File: src/rtl/cache_mem_arbiter_pkg.sv
// Shared definitions for the cache fill path: arbiter state encoding,
// fill-owner encoding and block geometry used by the fill FSMs as well.
package cache_mem_arbiter_pkg;

  typedef enum logic [1:0] {
    IDLE  = 2'd0,
    ISSUE = 2'd1,
    DRAIN = 2'd2
  } arb_state_t;

  localparam logic OWNER_I = 1'b0;
  localparam logic OWNER_D = 1'b1;

  localparam int BLOCK_BYTES = 16;
  localparam int WORD_BYTES  = 2;

endpackage

File: src/rtl/cache_arb_pick.sv
// Owner select between the I-cache and D-cache fill requests.
// CACHE_ARB_RR_EN selects round-robin; otherwise the D-cache has fixed priority.
module cache_arb_pick
  import cache_mem_arbiter_pkg::*;
(
  input  logic icache_req,
  input  logic dcache_req,
`ifdef CACHE_ARB_RR_EN
  input  logic last_owner,
`endif
  output logic owner
);

  // Pick the fill owner; a lone request always wins
  always_comb begin
    owner = OWNER_D;
`ifdef CACHE_ARB_RR_EN
    if (icache_req && dcache_req) begin
      owner = ~last_owner;
    end else if (dcache_req) begin
      owner = OWNER_D;
    end else begin
      owner = OWNER_I;
    end
`else
    if (dcache_req) begin
      owner = OWNER_D;
    end else begin
      owner = OWNER_I;
    end
`endif
  end

endmodule

File: src/rtl/cache_mem_arbiter.sv
// Arbitrates I/D cache block fills onto the single pipelined memory read port,
// issuing one word address per cycle and steering returns to the fill owner.
// Optional macro CACHE_ARB_RR_EN enables round-robin arbitration.
module cache_mem_arbiter
  import cache_mem_arbiter_pkg::*;
#(
  parameter int WORDS_PER_BLOCK = 8,
  parameter int ADDR_W          = 16
) (
  input  logic              clk,
  input  logic              rst,
  input  logic              icache_req,
  input  logic [ADDR_W-1:0] icache_addr,
  input  logic              dcache_req,
  input  logic [ADDR_W-1:0] dcache_addr,
  output logic              mem_en,
  output logic [ADDR_W-1:0] mem_addr,
  input  logic [15:0]       mem_data,
  input  logic              mem_data_valid,
  output logic [15:0]       fill_data,
  output logic              icache_data_valid,
  output logic              dcache_data_valid,
  output logic              icache_grant,
  output logic              dcache_grant,
  output logic              icache_done,
  output logic              dcache_done
);

  localparam int CNT_W = $clog2(WORDS_PER_BLOCK);
  localparam int OFF_W = CNT_W + 1;
  localparam logic [CNT_W-1:0]  LAST_CNT  = CNT_W'(WORDS_PER_BLOCK - 1);
  localparam logic [ADDR_W-1:0] BASE_MASK = ~ADDR_W'((1 << OFF_W) - 1);

  arb_state_t        state;
  logic              owner;
  logic [ADDR_W-1:0] base;
  logic [CNT_W-1:0]  issue_cnt;
  logic [CNT_W-1:0]  ret_cnt;
  logic              pick_owner;
  logic [ADDR_W-1:0] req_addr;
  logic [ADDR_W-1:0] req_base;
  logic [ADDR_W-1:0] next_addr;
  logic              ret_ok;
  logic              last_ret;

`ifdef CACHE_ARB_RR_EN
  logic last_owner;

  cache_arb_pick u_pick (
    .icache_req (icache_req),
    .dcache_req (dcache_req),
    .last_owner (last_owner),
    .owner      (pick_owner)
  );
`else
  cache_arb_pick u_pick (
    .icache_req (icache_req),
    .dcache_req (dcache_req),
    .owner      (pick_owner)
  );
`endif

  assign req_addr  = (pick_owner == OWNER_D) ? dcache_addr : icache_addr;
  assign req_base  = req_addr & BASE_MASK;
  // Word offsets stay inside the block, so the add never carries past it
  assign next_addr = base + ADDR_W'({issue_cnt + CNT_W'(1), 1'b0});

  // Returns are only meaningful while a fill is in progress
  assign ret_ok            = (state != IDLE) && mem_data_valid;
  assign last_ret          = ret_ok && (ret_cnt == LAST_CNT);
  assign fill_data         = mem_data;
  assign icache_data_valid = ret_ok && (owner == OWNER_I);
  assign dcache_data_valid = ret_ok && (owner == OWNER_D);
  assign icache_done       = last_ret && (owner == OWNER_I);
  assign dcache_done       = last_ret && (owner == OWNER_D);

  // Fill sequencer: grant, address issue and return counting
  always_ff @(posedge clk) begin
    if (rst) begin
      state        <= IDLE;
      owner        <= OWNER_I;
      base         <= '0;
      issue_cnt    <= '0;
      ret_cnt      <= '0;
      mem_en       <= 1'b0;
      mem_addr     <= '0;
      icache_grant <= 1'b0;
      dcache_grant <= 1'b0;
`ifdef CACHE_ARB_RR_EN
      last_owner   <= OWNER_I;
`endif
    end else begin
      case (state)
        IDLE: begin
          if (icache_req || dcache_req) begin
            state        <= ISSUE;
            owner        <= pick_owner;
            base         <= req_base;
            issue_cnt    <= '0;
            ret_cnt      <= '0;
            mem_en       <= 1'b1;
            mem_addr     <= req_base;
            icache_grant <= (pick_owner == OWNER_I);
            dcache_grant <= (pick_owner == OWNER_D);
`ifdef CACHE_ARB_RR_EN
            last_owner   <= pick_owner;
`endif
          end else begin
            state <= IDLE;
          end
        end
        ISSUE: begin
          issue_cnt <= issue_cnt + CNT_W'(1);
          if (issue_cnt == LAST_CNT) begin
            state    <= DRAIN;
            mem_en   <= 1'b0;
            mem_addr <= '0;
          end else begin
            mem_addr <= next_addr;
          end
        end
        DRAIN: begin
          state <= DRAIN;
        end
        default: begin
          state <= IDLE;
        end
      endcase

      // Returns lag issues, so the final return always lands in DRAIN
      if (ret_ok) begin
        ret_cnt <= ret_cnt + CNT_W'(1);
        if (ret_cnt == LAST_CNT) begin
          state        <= IDLE;
          mem_en       <= 1'b0;
          mem_addr     <= '0;
          icache_grant <= 1'b0;
          dcache_grant <= 1'b0;
        end
      end
    end
  end

endmodule

File: config.mk
export PLATFORM = asap7
export DESIGN_NAME = cache_mem_arbiter
export DESIGN_NICKNAME = d
export VERILOG_FILES = /design/src/rtl/cache_mem_arbiter_pkg.sv /design/src/rtl/cache_arb_pick.sv /design/src/rtl/cache_mem_arbiter.sv
export SDC_FILE = /design/constraint.sdc
export NUM_CORES = 1
export LEC_CHECK = 0
export ABC_AREA = 1
export ABC_CLOCK_PERIOD_IN_PS = 220
export BUFFER_PORTS_ARGS = -buffer_cell BUFx4_ASAP7_75t_R
export CORE_ASPECT_RATIO = 0.9
export CORE_MARGIN = 3
export CORE_UTILIZATION = 30
export CORNER = TC
export DETAILED_ROUTE_END_ITERATION = 6
export HOLD_SLACK_MARGIN = 15.0
export REMOVE_ABC_BUFFERS = 1
export SYNTH_ARGS = -nofsm -noshare
export SYNTH_HDL_FRONTEND = slang
export SYNTH_SLANG_ARGS = --single-unit
File: constraint.sdc
# times in ps, capacitances in fF
create_clock -name clk -period 220 [get_ports clk]
set_input_delay 11 -clock clk [delete_from_list [all_inputs] [get_ports clk]]
set_output_delay 11 -clock clk [all_outputs]
set_load 3 [all_outputs]
==> results.sh, run 1 <==
export IMPL_status="finished, violations left"
export IMPL_violations="setup timing"
export IMPL_multi_input_area_sq_um=18.2
export IMPL_n_antenna_cell=0
export IMPL_fin_ws_ps=-7.42
export IMPL_ff_latch_area_sq_um=11.7
export IMPL_holdPathEnd="mem_addr[5]"
export IMPL_ant_nets=0
export IMPL_fill_cells=573
export IMPL_wl_per_cell_um=1.78
export IMPL_grt_overflow_total=0
export IMPL_grt_use_total=0.0337
export IMPL_total_leakage_power_nw=39.2
export IMPL_path_class="flip-flop to output pin"
export IMPL_drt_iter0_drc=18
export IMPL_end_kind="output pin"
export IMPL_vias=2354
export IMPL_fmax_mhz=4400
export IMPL_setup_violations=5
export IMPL_synth_seq_cells=40
export IMPL_area_growth_syn_to_layout_pct=27.2
export IMPL_numClockSinks=40
export IMPL_final_max_slew_viol_count=0
export IMPL_row_count=36
export IMPL_yosysTopAreaCellShare=0.338
export IMPL_p_int_w=0.000361
export IMPL_cp_slowest_cell="DFFHQNx1"
export IMPL_reg2reg_slack_ps=-2
export IMPL_post_route_period_util=1.03
export IMPL_grt_pass1_vias=2358
export IMPL_r2r_start="state[0]"
export IMPL_die_w_um=17.3
export IMPL_stdcell_count=441
export IMPL_ys_flop_type="DFFHQNx1"
export IMPL_r2r_cells=7
export IMPL_timing_rr_end="base[15]"
export IMPL_insertion_delay_ps=56
export IMPL_power_frac_comb=0.283
export IMPL_clkPwrFrac=0.245
export IMPL_p_per_area_nw_per_um2=11700
export IMPL_synth_area_sq_um=34.6
export IMPL_syn_inst=300
export IMPL_io_pins=92
export IMPL_cts_tree="built"
export IMPL_cts_buffers=5
export IMPL_worstPathRequired_ps=209
export IMPL_crit_arrival_ps=216
export IMPL_dp_final_hpwl_um=623
export IMPL_yosysSeqAreaShare=0.338
export IMPL_p_sw_frac=0.295
export IMPL_grt_max_degree=22
export IMPL_gp_congestion=0.524
export IMPL_wl_um=786
export IMPL_clock_path_buffers=2
export IMPL_fin_area_sq_um=44.0
export IMPL_clkTransAtPathRegs_ps=23
export IMPL_coreArea_sq_um=110
export IMPL_io_buffers=51
export IMPL_start_kind="flip-flop"
export IMPL_synthTopCellsByArea="DFFHQNx1, NOR2x1, AOI21x1"
export IMPL_dieArea_sq_um=280
export IMPL_finClkSkew_ps=3.20
export IMPL_yosysTopAreaCell="DFFHQNx1"
export IMPL_rsz0062_at_grt="yes"
export IMPL_cap_viol_max_count=0
export IMPL_initial_utilization=0.315
export IMPL_worst_path_buf_inv=1
export IMPL_seqPwrFrac=0.473
export IMPL_holdCritPathClass="input port to flip-flop"
export IMPL_tightest_slew_ps=49.5
export IMPL_cp_top_family="simple AND/OR/NAND/NOR gates"
export IMPL_crit_chain="NAND2x2, AND3x1, AND2x2, BUFx6f"
export IMPL_cp_num_cells=4
export IMPL_final_hold_violation_count=0
export IMPL_drive_gt1_frac=0.382
export IMPL_fin_crit_ps=227
export IMPL_ys_async_sr_fraction=0
export IMPL_grt_pass1_wl_um=1200
export IMPL_drtPass1Iterations=2
export IMPL_fin_nets=422
export IMPL_avgSynthCellArea_sq_um=0.115
export IMPL_synth_most_common_cell="NOR2x1"
export IMPL_worstHoldStart="icache_addr[5]"
export IMPL_p_sw_w=0.000151
export IMPL_yosysWarningCount=1
export IMPL_worst_path_max_fanout=3
export IMPL_vias_per_cell=5.34
export IMPL_ys_types=22
export IMPL_drc_errors=0
export IMPL_synthTopCellsByCount="NOR2x1, INVx1, DFFHQNx1, AOI21x1, NAND2x1"
export IMPL_clock_tree_root_cell="BUFx4"
export IMPL_relSlewSlack=0.845
export IMPL_whs_path_depth=7
export IMPL_critical_path_max_stage_delay_ps=63
export IMPL_die_h_um=16.2
export IMPL_irDropWorstVdd_uv=3470
export IMPL_dpl_cell_area_sq_um=41.2
export IMPL_dp_cells=415
export IMPL_htreeDepth=2
[worst max-delay path by stage]
stage                         from           end  slack (ps)
after floorplan           state[1]        mem_en         -98
final                     state[1]   icache_done          -7
after detailed placement  state[0]  mem_addr[14]           4
after global placement    state[0]       base[6]           6
after global routing      state[0]   icache_done         -17
after CTS                 state[0]   icache_done          -8
[metrics by stage]
stage | utilization | setup TNS, ps | power (W) | hold slack [ps] | setup slack [ps]
3_5_place_dp | 0.375 | 0 | 0.000387 | 22.2 | 3.67
6_report | 0.401 | -16.3 | 0.000512 | 20.2 | -7.42
4_1_cts | 0.395 | -14.4 | 0.000513 | 15.8 | -7.99
2_1_floorplan | - | -2989 | 0.000333 | 5.71 | -98.5
5_1_grt | 0.401 | -216 | 0.000530 | 21.5 | -16.9
3_3_place_gp | 0.375 | 0 | 0.000386 | 22.2 | 6.00
[flip-flops by register name, summed over array words and instances, names as in the netlist]
name,cells
ret_cnt,3
base,12
owner,1
mem_en,1
icache_grant,1
mem_addr,16
dcache_grant,1
issue_cnt,3
state,2
[per-layer routing]
| metal | routed length (um) | vias to the layer above | track usage |
|---|---|---|---|
| M1 | - | 1028 | - |
| M2 | 284 | 1176 | 0.0678 |
| M3 | 327 | 89 | 0.0581 |
| M4 | 109 | 49 | 0.0253 |
| M5 | 53 | 12 | 0.0133 |
| M6 | 11 | 0 | 0.00383 |
| M7 | 0 | - | 0 |
[power by group through the flow]
stage	clock network [W]	logic (W)	registers [W]
2_1_floorplan	0	0.0000830	0.000250
3_3_place_gp	0	0.000135	0.000251
3_5_place_dp	0	0.000136	0.000251
4_1_cts	0.000128	0.000142	0.000242
5_1_grt	0.000134	0.000153	0.000243
6_report	0.000125	0.000145	0.000242
[tightest hold or removal path: cells and delay by family]
family | cells | cell delay, ps
buffers and inverters | 2 | 29
and+or+nand+nor | 4 | 41
AOI/OAI and AO/OA | 1 | 9
[what timing repair did]
| action | 4_1_cts | 5_1_grt |
|---|---|---|
| setup buffers | 5 | 2 |
| gates resized for setup | 8 | 6 |
| endpoints found under the setup margin | 4 | 33 |
| gates cloned | 0 | 1 |
| pin swaps | 6 | 2 |
| hold buffers | 10 | 1 |
| endpoints found under the hold margin | 15 | 1 |
[cells by family (layout without fill, tap and decap cells)]
family | Yosys count | count (layout) | share of synthesized area
flip-flops | 40 | 40 | 0.338
AND/OR/NAND/NOR | 118 | 119 | 0.315
AO/OA/AOI/OAI | 61 | 61 | 0.200
buffers and inverters | 81 | 149 | 0.147
[layout make-up]
type,instances,share of cell area
Clock buffer,7,0.0169
Sequential cell,40,0.265
Multi-Input combinational cell,180,0.413
Inverter,52,0.0541
Timing Repair Buffer,90,0.203
Tap cell,72,0.0478
[cell usage in the layout (no fill, tap or decap)]
cell type / netlist / routed
BUFx4f: 0 / 3
NAND2x1: 29 / 28
BUFx2: 22 / 11
BUFx3: 2 / 21
OA21x2: 15 / 15
NOR3x1: 1 / 1
INVx1: 49 / 47
INVx4: 1 / 1
DFFHQNx1: 40 / 40
INVx2: 2 / 4
AND3x1: 4 / 4
NOR2x2: 2 / 3
BUFx6f: 3 / 8
AND2x2: 14 / 13
OR3x1: 1 / 1
BUFx4: 0 / 54
AO21x1: 7 / 7
NOR2x1: 61 / 60
AOI211x1: 4 / 4
AND2x4: 0 / 1
NAND2x2: 5 / 6
NAND3x1: 1 / 1
OAI21x1: 2 / 2
AOI21x1: 33 / 33
AND2x6: 0 / 1
No activity file was read; power rests on OpenSTA's default activity.
==> run 2: changes to the inputs <==
--- a/config.mk
+++ b/config.mk
@@ -5,7 +5,7 @@
 export SDC_FILE = /design/constraint.sdc
 export NUM_CORES = 1
 export LEC_CHECK = 0
-export ABC_AREA = 1
+export ABC_AREA = 0
 export ABC_CLOCK_PERIOD_IN_PS = 220
 export BUFFER_PORTS_ARGS = -buffer_cell BUFx4_ASAP7_75t_R
 export CORE_ASPECT_RATIO = 0.9
==> results.sh, run 2 <==
export IMPL_grt_overflow_total=0
export IMPL_n_antenna_cell=0
export IMPL_wl_per_cell_um=2.05
export IMPL_drtPass1Iterations=4
export IMPL_end_kind="output pin"
export IMPL_final_hold_violation_count=0
export IMPL_relSlewSlack=0.680
export IMPL_worst_path_max_fanout=4
export IMPL_fin_nets=366
export IMPL_yosysWarningCount=1
export IMPL_cap_viol_max_count=0
export IMPL_drc_errors=0
export IMPL_area_growth_syn_to_layout_pct=34.0
export IMPL_grt_pass1_vias=2169
export IMPL_tightest_slew_ps=102
export IMPL_final_common_cell="BUFx4"
export IMPL_yosysTopAreaCell="DFFHQNx1"
export IMPL_synthTopCellsByCount="DFFHQNx1, OA21x2, AND2x2, INVx1, NOR2x1"
export IMPL_fin_ws_ps=-30.5
export IMPL_holdCritPathClass="input port to flip-flop"
export IMPL_dp_final_hpwl_um=567
export IMPL_reg_top3="mem_addr: 16 flops, base: 12 flops"
export IMPL_ys_types=26
export IMPL_grt_pass1_wl_um=1150
export IMPL_cts_buffers=5
export IMPL_final_cell_mix="BUFx4, DFFHQNx1, OA21x2, AND2x2, INVx1"
export IMPL_synth_seq_cells=40
export IMPL_coreArea_sq_um=96.2
export IMPL_avgSynthCellArea_sq_um=0.125
export IMPL_irDropWorstVdd_uv=4160
export IMPL_grt_use_total=0.0361
export IMPL_die_h_um=15.5
export IMPL_tns_ps=-360
export IMPL_vias_per_cell=5.79
export IMPL_status="finished, violations left"
export IMPL_path_class="flip-flop to output pin"
export IMPL_clock_tree_root_cell="BUFx2"
export IMPL_dp_cells=346
export IMPL_fmax_mhz=3990
export IMPL_ys_async_sr_fraction=0
export IMPL_grt_max_degree=17
export IMPL_fin_util=0.415
export IMPL_setup_violations=31
export IMPL_drive_gt1_frac=0.580
export IMPL_die_w_um=16.5
export IMPL_power_w=0.000490
export IMPL_fill_cells=516
export IMPL_row_count=34
export IMPL_dieArea_sq_um=255
export IMPL_drt_iter0_drc=17
export IMPL_rsz0062_at_grt="yes"
export IMPL_io_buffers=51
export IMPL_ys_flop_type="DFFHQNx1"
export IMPL_stdcell_count=382
export IMPL_largest_reg_flops=16
export IMPL_gp_congestion=0.502
export IMPL_finClkSkew_ps=4.08
export IMPL_total_leakage_power_nw=40.3
export IMPL_synth_area_sq_um=29.8
export IMPL_worstPathRequired_ps=209
export IMPL_synth_most_common_cell="DFFHQNx1"
export IMPL_dp_slack_ps=-7.72
export IMPL_wl_um=782
export IMPL_numClockSinks=40
export IMPL_vias=2210
export IMPL_violations="setup timing"
export IMPL_p_per_area_nw_per_um2=12300
export IMPL_cts_tree="built"
export IMPL_clkTransAtPathRegs_ps=38
export IMPL_post_route_period_util=1.14
export IMPL_initial_utilization=0.310
export IMPL_fin_crit_ps=251
export IMPL_syn_inst=238
export IMPL_yosysTopAreaCellShare=0.392
export IMPL_final_max_slew_viol_count=0
export IMPL_crit_arrival_ps=240
export IMPL_clock_path_buffers=2
export IMPL_insertion_delay_ps=54
export IMPL_ant_nets=0
export IMPL_start_kind="flip-flop"
export IMPL_io_pins=92
export IMPL_synthTopCellsByArea="DFFHQNx1, OA21x2, AND2x2"
export IMPL_largest_register="mem_addr"
export IMPL_yosysSeqAreaShare=0.392
export IMPL_htreeDepth=2
==> run 2: changes by cell type in the layout (fill, tap and decap cells not counted), sizes merged, moves of 13 or more <==
cell and change:
NAND2 -32, OA21 +18, AOI21 -33, OAI22 +13
NOR2 -41, INV -22, AND2 +14
==> run 2: critical path: stages, from the launching register on <==
cell and delay (ps):
DFFHQNx1 69, NAND2x2 24, AND4x2 38, BUFx3 20, AND2x4 18, BUFx6f 16
==> run 2: area by class of cell <==
| type | count | area, sq um | area share |
|---|---|---|---|
| Clock buffer | 7 | 0.598 | 0.0150 |
| Clock inverter | 1 | 0.0729 | 0.00183 |
| Inverter | 29 | 1.30 | 0.0325 |
| Multi-Input combinational cell | 139 | 14.2 | 0.356 |
| Sequential cell | 40 | 11.7 | 0.293 |
| Tap cell | 68 | 1.98 | 0.0497 |
| Timing Repair Buffer | 98 | 10.1 | 0.252 |
==> run 2: worst paths after layout <==
path                                       from           to  slack, ps  cells past startpoint
worst min-delay path            icache_addr[15]     base[15]         18                      4
worst min register to register      mem_addr[0]  mem_addr[0]         58                      2
worst max-delay path                   state[1]  icache_done        -31                      5
worst max register to register         state[0]   ret_cnt[2]        -14                      5
==> run 2: metal layers <==
layer,vias to the layer above,share of wire,wire length (um),global-route usage
M6,0,0.014,11,0.00435
M4,52,0.16,126,0.0327
M5,14,0.063,49,0.0148
M3,106,0.40,312,0.0588
M7,-,0,0,0
M2,1126,0.36,281,0.0711
M1,912,-,-,-
==> run 2: per-stage QoR <==
step,hold WS (ps),cell area (sq um)
after floorplan,7.47,27.1
after global placement,22.2,36.1
after detailed placement,22.2,36.1
after CTS,15.5,39.2
after global routing,15.6,39.9
final,17.9,39.9
==> run 2: timing repair <==
action	in CTS	in global routing
gates resized for setup	26	3
cloned	4	0
endpoints found under the hold margin	12	15
pin swaps	14	3
setup buffers	9	2
hold buffers	9	9
setup endpoints to repair	35	41
==> run 2: logic make-up (layout without fill, tap and decap cells) <==
logic type	Yosys count	after routing	synth area share
compound gates	68	68	0.252
xor+xnor	2	2	0.0108
flops	40	40	0.392
simple gates	69	69	0.213
buf+inv	59	135	0.133
==> run 2: where the power goes <==
part	leakage (nW)	internal [W]	total, W	switching, W
Combinational	30.6	0.0000757	0.000132	0.0000567
Clock	0.691	0.0000415	0.000113	0.0000719
Sequential	9.00	0.000232	0.000244	0.0000116
Total	40.3	0.000349	0.000490	0.000140
==> run 3: changes to the inputs <==
--- a/config.mk
+++ b/config.mk
@@ -14,6 +14,7 @@
 export CORNER = TC
 export DETAILED_ROUTE_END_ITERATION = 6
 export HOLD_SLACK_MARGIN = 15.0
+export RECOVER_POWER = 100
 export REMOVE_ABC_BUFFERS = 1
 export SYNTH_ARGS = -nofsm -noshare
 export SYNTH_HDL_FRONTEND = slang
==> constraint.sdc (replaced) <==
# times in ps, capacitances in fF
create_clock -name clk -period 220 [get_ports clk]
set_input_delay 22 -clock clk [delete_from_list [all_inputs] [get_ports clk]]
set_output_delay 22 -clock clk [all_outputs]
set_load 3 [all_outputs]
==> results.sh, run 3 (synthesis results as in run 2) <==
export IMPL_status="finished, violations left"
export IMPL_violations="setup timing"
export IMPL_coreArea_sq_um=96.2
export IMPL_final_hold_violation_count=0
export IMPL_wl_um=764
export IMPL_cts_hold_buf=3
export IMPL_crit_arrival_ps=295
export IMPL_wl_per_cell_um=2.04
export IMPL_grt_use_total=0.0347
export IMPL_worstPathRequired_ps=262
export IMPL_io_buffers=51
export IMPL_path_class="flip-flop to flip-flop"
export IMPL_gp_congestion=0.494
export IMPL_routed_wl_m4_um=121
export IMPL_final_max_slew_viol_count=0
export IMPL_m2_length_um=287
export IMPL_cap_viol_max_count=0
export IMPL_total_leakage_power_nw=42.5
export IMPL_crit_chain="BUFx3, BUFx6f, OA211x2, BUFx6f, NOR2x1, OA21x2"
export IMPL_tns_ps=-986
export IMPL_path_common_cell="BUFx6f"
export IMPL_multi_input_area_sq_um=15.5
export IMPL_numClockSinks=40
export IMPL_grt_overflow_total=0
export IMPL_fin_area_sq_um=41.3
export IMPL_clock_path_buffers=2
export IMPL_fin_nets=359
export IMPL_grt_pass1_vias=2089
export IMPL_dieArea_sq_um=255
export IMPL_irDropWorstVdd_uv=4510
export IMPL_ff_latch_area_sq_um=11.7
export IMPL_start_kind="flip-flop"
export IMPL_cp_top_family="buffers and inverters"
export IMPL_clock_tree_root_cell="BUFx2"
export IMPL_worst_path_max_fanout=6
export IMPL_dpl_cell_area_sq_um=36.3
export IMPL_end_kind="flip-flop"
export IMPL_row_count=34
export IMPL_fill_cells=508
export IMPL_relSlewSlack=0.677
export IMPL_final_common_cell="BUFx4"
export IMPL_n_antenna_cell=0
export IMPL_grt_pass1_wl_um=1110
export IMPL_cp_slowest_cell="DFFHQNx2"
export IMPL_ant_nets=0
export IMPL_finClkSkew_ps=4.50
export IMPL_post_route_period_util=1.15
export IMPL_die_w_um=16.5
export IMPL_rsz0062_at_grt="yes"
export IMPL_dp_cells=348
export IMPL_setup_violations=41
export IMPL_holdCritPathClass="input port to flip-flop"
export IMPL_cts_tree="built"
export IMPL_io_pins=92
export IMPL_worst_path_buf_inv=3
export IMPL_critical_path_max_stage_delay_ps=72
export IMPL_die_h_um=15.5
export IMPL_largest_reg_flops=16
export IMPL_fmax_mhz=3950
export IMPL_stdcell_count=375
export IMPL_grt_max_degree=17
export IMPL_drtPass1Iterations=4
export IMPL_clkTransAtPathRegs_ps=36
export IMPL_final_cell_mix="BUFx4, DFFHQNx1, OA21x2, INVx1"
export IMPL_drive_gt1_frac=0.612
export IMPL_fin_ws_ps=-33.3
export IMPL_vias_per_cell=5.81
export IMPL_vias=2180
export IMPL_reg_top3="mem_addr: 16 flops, base: 12 flops"
export IMPL_drt_iter0_drc=29
export IMPL_p_per_area_nw_per_um2=12900
export IMPL_dp_final_hpwl_um=557
export IMPL_largest_register="mem_addr"
export IMPL_area_growth_syn_to_layout_pct=38.8
export IMPL_dp_slack_ps=-2.94
export IMPL_cts_buffers=5
export IMPL_insertion_delay_ps=53
export IMPL_initial_utilization=0.310
export IMPL_htreeDepth=2
export IMPL_dr_wl_m3_um=291
export IMPL_fin_crit_ps=253
export IMPL_drc_errors=0
export IMPL_tightest_slew_ps=103
## run 3: cell types whose count changed in the layout (fill, tap and decap cells not counted)
| cell | delta |
|---|---|
| AND2x2 | -11 |
| BUFx10 | +2 |
| INVx2 | +1 |
| INVx1 | -2 |
| AND2x4 | +11 |
| BUFx6f | +8 |
| BUFx4f | -1 |
| NOR2x2 | +11 |
| NOR2x1 | -11 |
| BUFx12f | -1 |
| BUFx2 | -14 |
## run 3: area by class of cell
type | instances | area share
inverter | 29 | 0.0325
clock buffer | 8 | 0.0215
timing repair buffer | 91 | 0.241
tap | 68 | 0.0480
sequential | 40 | 0.283
multi-input combinational | 139 | 0.375
## run 3: path summary, 6_finish.rpt
check / end / from / slack [ps] / cells past startpoint
max reg2reg: base[11] / state[0] / -33 / 6
min reg2reg: mem_addr[0] / mem_addr[0] / 58 / 2
max: base[11] / state[0] / -33 / 6
min: ret_cnt[0] / mem_data_valid / 17 / 3
## run 3: power by group
part	internal, W	total, W	switching [W]
Combinational	0.0000861	0.000149	0.0000627
Sequential	0.000232	0.000245	0.0000130
Clock	0.0000694	0.000140	0.0000707
Total	0.000388	0.000534	0.000146
## run 3: what timing repair did
item,in CTS,in global routing
setup endpoints to repair,32,37
setup buffers,6,8
cloned,3,2
resized for setup,28,36
hold endpoints to repair,6,1
pin swaps,16,26
## run 3: per-stage QoR
stage	hold WS, ps	total power [W]	util
after floorplan	18.5	0.000323	-
after global placement	44.2	0.000372	0.378
after detailed placement	44.2	0.000373	0.378
after CTS	15.2	0.000521	0.409
after global routing	13.6	0.000550	0.430
final	16.7	0.000534	0.430
## run 3: worst min-delay path, cell delays in order
cell and delay [ps]:
BUFx4 25, AND3x1 19, OA21x2 23
## run 3: routing by layer
metal  share of wire  track usage
M5             0.067       0.0126
M3              0.38       0.0555
M2              0.38       0.0695
M6             0.014      0.00435
M7                 0            0
M4              0.16       0.0328
